$ cat config.mk
export PLATFORM = asap7
export DESIGN_NAME = down_counter_load
export DESIGN_NICKNAME = d
export VERILOG_FILES = /design/src/rtl/down_counter_load.sv
export SDC_FILE = /design/constraint.sdc
export NUM_CORES = 1
export LEC_CHECK = 0
export BUFFER_PORTS_ARGS = -buffer_cell BUFx2_ASAP7_75t_R
export CAP_MARGIN = 10
export CORE_AREA = 1.2 1.2 5.3 5.5
export CORNER = TC
export DETAILED_ROUTE_END_ITERATION = 10
export DIE_AREA = 0 0 6.5 6.7
export HOLD_SLACK_MARGIN = 12.0
export PLACE_DENSITY = 0.6
export SLEW_MARGIN = 20
export SYNTH_ARGS = -nofsm -noshare
export SYNTH_HDL_FRONTEND = slang
export SYNTH_SLANG_ARGS = --single-unit
export TNS_END_PERCENT = 5
$ cat constraint.sdc
# times in ps, capacitances in fF
create_clock -name clk -period 450 [get_ports clk]
set_input_delay 0 -clock clk [delete_from_list [all_inputs] [get_ports clk]]
set_output_delay 0 -clock clk [all_outputs]
set_load 1 [all_outputs]
$ cat src/rtl/down_counter_load.sv
// Loadable countdown counter: accepts a start value over valid/ready, counts down on enable, pulses done at zero.
// Latency: count = load_value after the load edge; done high the cycle after the edge that brings count to 0.
// Backpressure: load_ready is high only in IDLE; offers made in RUN or DONE are ignored, not queued.
module down_counter_load #(
    parameter int WIDTH = 3
) (
    input  logic             clk,
    input  logic             reset,
    input  logic             load_valid,
    output logic             load_ready,
    input  logic [WIDTH-1:0] load_value,
    input  logic             enable,
    output logic [WIDTH-1:0] count,
    output logic             busy,
    output logic             done
);

    typedef enum logic [1:0] {
        IDLE = 2'd0,
        RUN  = 2'd1,
        DONE = 2'd2
    } state_t;

    state_t           state;
    state_t           state_nxt;
    logic [WIDTH-1:0] count_nxt;

    localparam logic [WIDTH-1:0] ONE = {{(WIDTH-1){1'b0}}, 1'b1};

    // State and count registers; synchronous reset aborts any countdown without a done pulse.
    always_ff @(posedge clk) begin
        if (reset) begin
            state <= IDLE;
            count <= '0;
        end else begin
            state <= state_nxt;
            count <= count_nxt;
        end
    end

    // Next-state and next-count decode; count == 1 is the last decrement so it never wraps below zero.
    always_comb begin
        state_nxt = state;
        count_nxt = count;
        case (state)
            IDLE: begin
                if (load_valid) begin
                    count_nxt = load_value;
                    state_nxt = (load_value == '0) ? DONE : RUN;
                end
            end
            RUN: begin
                if (enable) begin
                    if (count > ONE) begin
                        count_nxt = count - ONE;
                    end else begin
                        count_nxt = '0;
                        state_nxt = DONE;
                    end
                end
            end
            DONE: begin
                count_nxt = '0;
                state_nxt = IDLE;
            end
            default: begin
                count_nxt = '0;
                state_nxt = IDLE;
            end
        endcase
    end

    // Outputs depend only on registered state, never on inputs.
    always_comb begin
        load_ready = (state == IDLE);
        busy       = (state == RUN);
        done       = (state == DONE);
    end

endmodule

==> results of run 1 <==
synthesized netlist by cell type (2+ instances only):
cell,n,area [um2]
AND3x1,2,0.175
NAND2x1,4,0.350
DFFHQNx1,5,1.46
NOR2x1,2,0.175
OR3x1,2,0.175
INVx1,10,0.437
OA211x2,3,0.350
AND2x2,4,0.350
AND4x1,2,0.204
power by group through the flow:
stage          Sequential, uW  Clock (uW)  Combinational, uW
3_3_place_gp             19.5           0               18.7
5_1_grt                  19.5        15.7               21.3
3_5_place_dp             19.6           0               18.7
2_1_floorplan            19.2           0               15.2
6_report                 19.3        14.5               20.0
4_1_cts                  19.2        14.6               20.2
flip-flops by register name, indices dropped and copies added (netlist names):
register  cells
count         3
state         2
repair_timing:
item / CTS / global route
resized for setup: 0 / 0
hold endpoints to repair: 5 / 0
hold buffers: 6 / 0
setup endpoints to repair: 0 / 0
worst paths after layout:
check	start	end	slack, ps	cells past startpoint
max	state[0]	count[2]	225	5
min reg2reg	count[1]	count[1]	83	2
max reg2reg	state[0]	count[2]	225	5
min	load_valid	state[0]	18	3
cells by family after synthesis:
kind of cell / synth area share, %
buffers and inverters: 12.8
and+or+nand+nor: 34.0
DFF: 32.1
AOI/OAI and AO/OA: 21.2
through the flow:
stage	hold slack, ps	util, %	power [uW]	cells
6_report	18.1	42.0	53.9	92
5_1_grt	17.2	42.0	56.5	92
4_1_cts	18.1	42.0	54.1	92
3_5_place_dp	18.0	37.5	38.3	82
3_3_place_gp	17.9	37.5	38.3	82
2_1_floorplan	-2.84	-	34.4	41
layout by cell type (no fill, tap or decap), types with 2 or more instances in the layout:
cell      count
OA211x2       3
AND2x2        4
AND3x1        2
OR3x1         2
BUFx2        22
AND4x1        2
INVx1        10
NOR2x1        2
NAND2x1       4
DFFHQNx1      5
cell type report:
type	count	area, um2
clock buffers	4	0.292
fillers	109	9.52
inverters	10	0.437
multi-input cells	25	2.51
flip-flops and latches	5	1.46
well taps	30	0.875
repair buffers	18	1.31
critical path, cell delays in order, from the launching register on:
cell and delay, ps:
DFFHQNx1 73, NAND2x1 19, OA211x2 50, OA33x2 45, NOR2x1 11, BUFx2 18
metal layers:
layer | vias up | GRT usage (%) | wire (um)
M7 | - | 0 | 0
M6 | 0 | 0 | 0
M5 | 0 | 2.67 | 8
M4 | 8 | 0.970 | 9
M3 | 31 | 5.26 | 40
M2 | 215 | 7.32 | 47
M1 | 182 | - | -
==> summary.txt, run 1 <==
Outcome
  – Status: completed

STA
  – Setup Skew: ~1.6 ps
  – Fin crit share: around half
  – TNS Setup: 0 ps
  – Max-slew headroom: around 82%
  – # setup viols final: 0
  – RSZ-0062 raised after global routing: false
  – Fmax: 4440 MHz
  – Tmin final: around 230 ps
  – Slew Viols, Final: 0
  – Final number of hold-violating endpoints: 0
  – Least-Margin Pin Slew: approximately 59 ps
  – PnR worst setup slack: between 200 and 250 ps

Power and ir drop
  – PwrDens: between 7000 and 8000 nW/um2
  – Clock Power Share: 27.0%
  – Internal: around 37 uW
  – Reg power frac: 35.8%
  – Peak VDD IR: ~1.5 mV
  – Leak Pwr: between 0.005 and 0.006 uW
  – Sw frac: 31.9%
  – Psw: roughly 17 uW
  – Logic pwr share: a little under two fifths

Layout
  – Fin nets: 70
  – Layout cell share with drive strength beyond 1: ~52%
  – Design Area, Final: between 6 and 7 um2
  – Diodes inserted: 0
  – P&R area growth vs syn: 51.3%

GRT
  – Largest net degree at the start of global routing: 8
  – First-pass GRT wire length: roughly 170 um
  – Total gr overflow: 0
  – GRT Resource Usage Total: under 10%
  – Vias in the first global route: around 430

Clock network
  – Clock latency on the worst-skew pair: roughly 36 ps
  – TritonCTS clock tree: built
  – CTS buffer count: 3
  – CTS clk-pin slew, worst paths: 13 ps
  – CTS max path bufs: 2
  – Setup Buffers After CTS: 0
  – CTS H-tree depth: 1
  – CTS root buffer: BUFx2
  – CTS sink count: 5

Detailed routing
  – DR vias/cell: between 4 and 5
  – Final ANT Viol Nets: 0
  – DRT Pass-1 Iters: 2
  – Drt total wl: 106 um
  – Drt first-iter violations: 12
  – Vias: between 400 and 500
  – Drt wl/cell: around 1.2 um
  – # DRC: 0

Critical path
  – Startpoint Class: flip-flop
  – Critical Path AT: 251 ps
  – Crit Path Max Fanout: 7
  – Crit Path Class: reg -> reg
  – Worst setup EP type: flip-flop
  – WP data required: approximately 480 ps

Min path
  – Hold Crit Class: in -> reg

Logic synthesis
  – YS warnings: 1
  – Mapped Area: 4.55 um2
  – #FFs+latches synth: 5
  – Mapped Nets: between 40 and 50
  – Sequential area share after synthesis: about a third
  – Asr flop ratio synth: 0%
  – Syn Area/Cell: 0.111 um2
  – Cell count after synthesis: 41
  – Number of distinct library cells after synthesis: 16
  – Most used DFF post-synth: DFFHQNx1

Floorplan
  – Die width: approximately 6.5 um
  – I/O pins: 13
  – Row count: 15
  – Core Area: 16.4 um2
  – Die Area: between 40 and 50 um2
  – Die Ht: ~6.7 um
  – Initial Util: 27.7%

Flow run
  – Total of max-cap violations: 0

Placement
  – Routability cong.: between 0.4 and 0.5
  – Dpl cell area: 6.15 um2
  – Dpl ws: ~230 ps
  – IO Port Bufs: 12
  – Post-DP HPWL: about 82 um
No activity file was read; power rests on OpenSTA's default activity.
==> run 2: changes to the inputs <==
- ABC_AREA: default -> 1
- PLACE_DENSITY: 0.6 -> 0.79
- clock period: 450 -> 202 ps (I/O delays scaled with it)
==> run 2 against run 1 <==
- combinational power grew to 4.6 times the previous value
- non-clock buffer count unchanged
- sequential share of layout area decreased by 5.3 points
- critical endpoint unchanged
- critical path type unchanged
- design area up 34%
- area after synthesis is 56% higher
- fmax rose by 20%
- largest cell class unchanged
- power increased to 3.1 times the previous value
- largest power group unchanged
==> summary.txt, run 2 <==
Critical path
  – Cell breakdown of the critical path: BUFx6f > INVx5 > NAND3x1 > NAND2x2 > OAI21x1 > AOI21x1 > BUFx2 (was NAND2x1 > OA211x2 > OA33x2 > NOR2x1 > BUFx2)
  – Reg2reg setup slack: 14 ps (was 225 ps)
  – Startpoint Class: flip-flop (unchanged)
  – CP max-delay cell: DFFHQNx1 (unchanged)
  – R2R Path Start: state[0] (unchanged)
  – Number of buffers and inverters on the critical path: 3 (was 1)
  – Critical Path AT: 213 ps (was 251 ps)
  – Reg2reg end: count[2] (unchanged)
  – Worst R2R Path Depth: 7 (was 5)
  – Top delay family on crit path: buffers and inverters (was compound AO/OA/AOI/OAI gates)
  – Crit Path Max Fanout: 6 (was 7)
  – WP data required: 227 ps (was 476 ps)
  – Crit Path Class: reg -> reg (unchanged)
  – Worst setup EP type: flip-flop (unchanged)
  – Crit path depth: 7 (was 5)
  – Max incr delay on CP: 52 ps (was 73 ps)

STA
  – Fin crit share: 93.2% (was 50.1%)
  – Slew Viols, Final: 0 (unchanged)
  – RSZ-0062 raised after global routing: false (unchanged)
  – Max-slew headroom: 81.0% (was 81.7%)
  – Final number of hold-violating endpoints: 0 (unchanged)
  – Setup Skew: 1.85 ps (was 1.64 ps)
  – TNS Setup: 0 ps (unchanged)
  – Fmax: 5310 MHz (was 4440 MHz)
  – Tmin final: 188 ps (was 225 ps)
  – PnR worst setup slack: 13.7 ps (was 225 ps)
  – # setup viols final: 0 (unchanged)
  – Least-Margin Pin Slew: 60.8 ps (was 58.7 ps)

Power and ir drop
  – Sw frac: 41.7% (was 31.9%)
  – Logic pwr share: 54.7% (was 37.2%)
  – Reg power frac: 26.3% (was 35.8%)
  – Internal: 97.9 uW (was 36.7 uW)
  – PwrDens: 18200 nW/um2 (was 7830 nW/um2)
  – Peak VDD IR: 4.05 mV (was 1.47 mV)
  – Leak Pwr: 0.00724 uW (was 0.00516 uW)
  – Psw: 69.9 uW (was 17.2 uW)
  – Clock Power Share: 18.9% (was 27.0%)

Logic synthesis
  – Mapped Nets: 62 (was 48)
  – Number of distinct library cells after synthesis: 20 (was 16)
  – Top cells by count, synth: 9 x NAND2x1, 7 x INVx1, 6 x OAI21x1 (was 10 x INVx1, 5 x DFFHQNx1, 4 x AND2x2, 4 x NAND2x1, 3 x OA211x2)
  – Asr flop ratio synth: 0% (unchanged)
  – Cell count after synthesis: 55 (was 41)
  – #FFs+latches synth: 5 (unchanged)
  – Syn Area/Cell: 0.129 um2 (was 0.111 um2)
  – Synth top area cells: DFFHQNx1 21%, NAND2x1 11%, NOR2x2 10% (was DFFHQNx1 32%, INVx1 9.6%, AND2x2 7.7%)
  – Cell taking the most area after synthesis: DFFHQNx1 (unchanged)
  – Most used DFF post-synth: DFFHQNx1 (unchanged)
  – Mapped Area: 7.09 um2 (was 4.55 um2)
  – Most numerous cell in the Yosys netlist: NAND2x1 (was INVx1)
  – YS warnings: 1 (unchanged)
  – Sequential area share after synthesis: 20.6% (was 32.1%)
  – Post-synth top area share: 20.6% (was 32.1%)

Min path
  – Cell count of the worst hold path: 5 (was 3)
  – Hold_sp: load_value[1] (was load_valid)
  – WHS Endpoint: count[1] (was state[0])
  – Hold Crit Class: in -> reg (unchanged)

Flow run
  – Total of max-cap violations: 0 (unchanged)

GRT
  – First-pass GRT wire length: 192 um (was 172 um)
  – GRT Resource Usage Total: 3.71% (was 3.26%)
  – Largest net degree at the start of global routing: 8 (unchanged)
  – Vias in the first global route: 511 (was 425)
  – Total gr overflow: 0 (unchanged)

Clock network
  – TritonCTS clock tree: built (unchanged)
  – CTS root buffer: BUFx2 (unchanged)
  – Clock latency on the worst-skew pair: 36 ps (about the same)
  – CTS H-tree depth: 1 (unchanged)
  – CTS buffer count: 3 (unchanged)
  – Setup Buffers After CTS: 0 (unchanged)
  – CTS sink count: 5 (unchanged)
  – CTS max path bufs: 2 (unchanged)
  – CTS clk-pin slew, worst paths: 13 ps (about the same)

Detailed routing
  – Final ANT Viol Nets: 0 (unchanged)
  – Vias: 467 (was 436)
  – DRT Pass-1 Iters: 2 (unchanged)
  – Drt total wl: 109 um (was 106 um)
  – WL M3: 51 um (was 40 um)
  – Drt wl/cell: 1.04 um (was 1.15 um)
  – WL M4: 6 um (was 9 um)
  – Drt first-iter violations: 16 (was 12)
  – DR vias/cell: 4.45 (was 4.74)
  – # DRC: 0 (unchanged)
  – WL M2: 41 um (was 47 um)

Layout
  – Largest register FFs: 3 (unchanged)
  – Commonest non-fill, non-tap cells in the layout: 19 x BUFx2, 9 x NAND2x1, 7 x INVx1 (was 22 x BUFx2, 10 x INVx1, 5 x DFFHQNx1)
  – P&R area growth vs syn: 29.8% (was 51.3%)
  – Fin nets: 83 (was 70)
  – Commonest non-fill, non-tap cell in the layout: BUFx2 (unchanged)
  – Top Registers: count (3), state (2) (unchanged)
  – Diodes inserted: 0 (unchanged)
  – Layout cell share with drive strength beyond 1: 48.0% (was 51.6%)
  – Largest Register: count (unchanged)
  – Fillers: 97 (was 109)
  – Design Area, Final: 9.20 um2 (was 6.88 um2)

Outcome
  – Status: completed (unchanged)

Floorplan
  – Core Area: 16.4 um2 (unchanged)
  – I/O pins: 13 (unchanged)
  – Die Area: 43.6 um2 (unchanged)
  – Die Ht: 6.70 um (unchanged)
  – Die width: 6.50 um (unchanged)
  – Row count: 15 (unchanged)
  – Initial Util: 43.2% (was 27.7%)

Placement
  – Routability cong.: 0.446 (was 0.450)
  – Dpl cell area: 8.69 um2 (was 6.15 um2)
  – Dpl ws: 12.3 ps (was 232 ps)
  – IO Port Bufs: 12 (unchanged)
  – Post-DP HPWL: 97.5 um (was 81.5 um)
-- run 2: kinds of logic after synthesis --
group	Yosys count	share of synthesized area [%]
buffers and inverters	13	17.1
and+or+nand+nor	26	44.0
AOI/OAI and AO/OA	10	16.0
xor gates and xnor gates	1	2.26
DFF	5	20.6
-- run 2: timing repair --
item / CTS / global route
hold buffers: 3 / 0
endpoints found under the setup margin: 0 / 0
endpoints found under the hold margin: 5 / 0
resized for setup: 0 / 0
-- run 2: layout make-up --
cell class | count | area [um2] | share of cell area (%)
Clock buffer | 4 | 0.292 | 3.17
Sequential cell | 5 | 1.46 | 15.8
Multi-Input combinational cell | 37 | 4.42 | 48.0
Inverter | 11 | 0.685 | 7.45
Timing Repair Buffer | 18 | 1.47 | 16.0
Tap cell | 30 | 0.875 | 9.51
-- run 2: how the worst max path moves through the flow --
stage / from / to / slack, ps
floorplan: state[0] / state[1] / 15
global placement: state[1] / state[1] / 14
detailed placement: state[0] / state[1] / 12
CTS: state[0] / count[2] / 14
global route: state[0] / count[2] / 5
finish: state[0] / count[2] / 14
-- run 2: worst register-to-register path, stage by stage, from the launching register on --
cell,delay (ps)
DFFHQNx1,52
BUFx6f,27
INVx5,11
NAND3x1,17
NAND2x2,25
OAI21x1,15
AOI21x1,12
BUFx2,18
-- run 2: metrics by stage --
step	total power [uW]	utilization, %	cells	hold slack (ps)
floorplan	125	-	55	-5.29
global placement	135	53.0	98	13.4
detailed placement	136	53.0	98	13.5
CTS	169	56.1	105	12.4
global route	176	56.1	105	13.6
finish	168	56.1	105	12.0
-- run 2: power groups by stage --
stage	Sequential, uW	Combinational (uW)	Clock [uW]
2_1_floorplan	45.2	79.8	0
3_3_place_gp	44.8	90.6	0
3_5_place_dp	45.0	91.1	0
4_1_cts	44.1	92.9	32.4
5_1_grt	44.5	97.1	33.9
6_report	44.1	91.8	31.8
-- run 2: layer usage --
| metal | track usage [%] | vias up | share of wire, % |
|---|---|---|---|
| M4 | 1.75 | 13 | 5.5 |
| M6 | 0 | 0 | 0 |
| M7 | 0 | - | 0 |
| M2 | 6.73 | 231 | 38 |
| M1 | - | 205 | - |
| M3 | 7.09 | 18 | 47 |
| M5 | 2.78 | 0 | 8.3 |
==> run 3: changes to the inputs <==
- RECOVER_POWER: default -> 100
==> run 3 against run 2 <==
- first-iteration DRC count unchanged
- clock skew unchanged
- hold slack improved by 0.29 ps
- combinational power decreased by 2.7%
- sequential cell count unchanged
- setup slack improved by 1.1 ps
- routed wire length unchanged
- sequential power about the same
- via count unchanged
- non-clock buffer count unchanged
- register-to-register slack about the same
- sequential share of layout area increased by 0.15 points
- critical path type unchanged
- highest routed layer unchanged
==> summary.txt, run 3 (synthesized netlist as in run 2, its figures left out) <==
Outcome
  – Status: completed (unchanged)

Floorplan
  – Row count: 15 (unchanged)
  – I/O pins: 13 (unchanged)
  – Initial Util: 43.2% (unchanged)
  – Die width: 6.50 um (unchanged)
  – Die Area: 43.6 um2 (unchanged)
  – Core Area: 16.4 um2 (unchanged)
  – Die Ht: 6.70 um (unchanged)

GRT
  – Vias in the first global route: 511 (unchanged)
  – GRT Resource Usage Total: 3.71% (unchanged)
  – Largest net degree at the start of global routing: 8 (unchanged)
  – First-pass GRT wire length: 192 um (unchanged)
  – Total gr overflow: 0 (unchanged)

Critical path
  – Crit Path Max Fanout: 6 (unchanged)
  – Worst setup EP type: flip-flop (unchanged)
  – WP data required: 227 ps (about the same)
  – Critical Path AT: 212 ps (was 213 ps)
  – Crit Path Class: reg -> reg (unchanged)
  – Critical path launch point: state[0] (unchanged)
  – R2R Path Start: state[0] (unchanged)
  – Startpoint Class: flip-flop (unchanged)

Detailed routing
  – WL M4: 6 um (unchanged)
  – Final ANT Viol Nets: 0 (unchanged)
  – Drt first-iter violations: 16 (unchanged)
  – DR vias/cell: 4.45 (unchanged)
  – WL M3: 51 um (unchanged)
  – Drt wl/cell: 1.04 um (unchanged)
  – WL M2: 40 um (was 41 um)
  – DRT Pass-1 Iters: 2 (unchanged)
  – Drt total wl: 109 um (unchanged)
  – # DRC: 0 (unchanged)
  – Vias: 467 (unchanged)

STA
  – PnR worst setup slack: 14.8 ps (was 13.7 ps)
  – Final number of hold-violating endpoints: 0 (unchanged)
  – # setup viols final: 0 (unchanged)
  – Slew Viols, Final: 0 (unchanged)
  – Tmin final: 187 ps (was 188 ps)
  – Least-Margin Pin Slew: 60.8 ps (unchanged)
  – Fmax: 5340 MHz (was 5310 MHz)
  – RSZ-0062 raised after global routing: false (unchanged)
  – Fin crit share: 92.7% (was 93.2%)
  – Max-slew headroom: 81.0% (unchanged)
  – TNS Setup: 0 ps (unchanged)
  – Setup Skew: 1.85 ps (unchanged)

Layout
  – Diodes inserted: 0 (unchanged)
  – Final Non-Filler Cells: 105 (unchanged)
  – Top Registers: count (3), state (2) (unchanged)
  – Fin nets: 83 (unchanged)
  – Largest register FFs: 3 (unchanged)
  – P&R area growth vs syn: 28.6% (was 29.8%)
  – Commonest non-fill, non-tap cells in the layout: 19 x BUFx2, 9 x NAND2x1, 7 x INVx1 (unchanged)
  – Layout cell share with drive strength beyond 1: 48.0% (unchanged)
  – Design Area, Final: 9.11 um2 (was 9.20 um2)
  – Commonest non-fill, non-tap cell in the layout: BUFx2 (unchanged)
  – Largest Register: count (unchanged)

Clock network
  – CTS clk-pin slew, worst paths: 13 ps (about the same)
  – CTS root buffer: BUFx2 (unchanged)
  – CTS max path bufs: 2 (unchanged)
  – CTS H-tree depth: 1 (unchanged)
  – CTS buffer count: 3 (unchanged)
  – Post-cts gate resize count: 0 (unchanged)
  – TritonCTS clock tree: built (unchanged)
  – CTS sink count: 5 (unchanged)
  – Setup Buffers After CTS: 0 (unchanged)
  – Clock latency on the worst-skew pair: 36 ps (about the same)

Placement
  – Post-DP HPWL: 97.5 um (unchanged)
  – Dpl cells: 98 (unchanged)
  – Routability cong.: 0.446 (unchanged)
  – IO Port Bufs: 12 (unchanged)
  – Dpl cell area: 8.69 um2 (unchanged)
  – Dpl ws: 12.3 ps (unchanged)

Power and ir drop
  – PwrDens: 18100 nW/um2 (was 18200 nW/um2)
  – Peak VDD IR: 3.82 mV (was 4.05 mV)
  – Overall power: 165 uW (was 168 uW)
  – Leak Pwr: 0.00710 uW (was 0.00724 uW)

Min path
  – Hold_sp: load_value[1] (unchanged)
  – Hold Crit Class: in -> reg (unchanged)

Flow run
  – Total of max-cap violations: 0 (unchanged)
run 3: cell types whose count changed in the layout (fill, tap and decap cells not counted):
cell | previous run | this run
AND2x2 | 0 | 1
AND2x6 | 1 | 0
run 3: final cells by class:
class                      count  area, um2
clock buffer                   4      0.292
fill                          98       7.29
inverter                      11      0.685
tap                           30      0.875
multi-input combinational     37       4.33
timing repair buffer          18       1.47
sequential                     5       1.46
run 3: metal layers:
layer | part of all wire (%) | track usage [%]
M2 | 37 | 6.73
M3 | 47 | 7.09
M4 | 5.5 | 1.75
M5 | 8.3 | 2.78
M6 | 0 | 0
M7 | 0 | 0
run 3: where the power goes:
| part | internal, uW | switching, uW |
|---|---|---|
| logic | 37.7 | 51.5 |
| registers | 38.2 | 5.98 |
| clock network | 19.8 | 12.0 |
run 3: worst max-delay path, cell delays in order, from the launching register on:
cell      delay [ps]
DFFHQNx1          52
BUFx6f            27
INVx5             10
NAND3x1           17
NAND2x2           25
OAI21x1           14
AOI21x1           12
BUFx2             18
run 3: final timing paths:
| path | end | slack, ps | cells past startpoint |
|---|---|---|---|
| setup / recovery | count[2] | 15 | 7 |
| hold / removal | count[1] | 12 | 5 |
| setup reg to reg | count[2] | 15 | 7 |
| hold reg to reg | count[0] | 85 | 3 |
run 3: per-stage QoR:
stage / hold slack, ps / util [%]
after floorplan: -5.29 / -
after global placement: 13.4 / 53.0
after detailed placement: 13.5 / 53.0
after CTS: 12.4 / 56.1
after global routing: 14.0 / 55.6
final: 12.2 / 55.6
run 3: timing repair:
item | 4_1_cts | 5_1_grt
endpoints found under the setup margin | 0 | 0
endpoints found under the hold margin | 5 | 0
hold buffers | 3 | 0
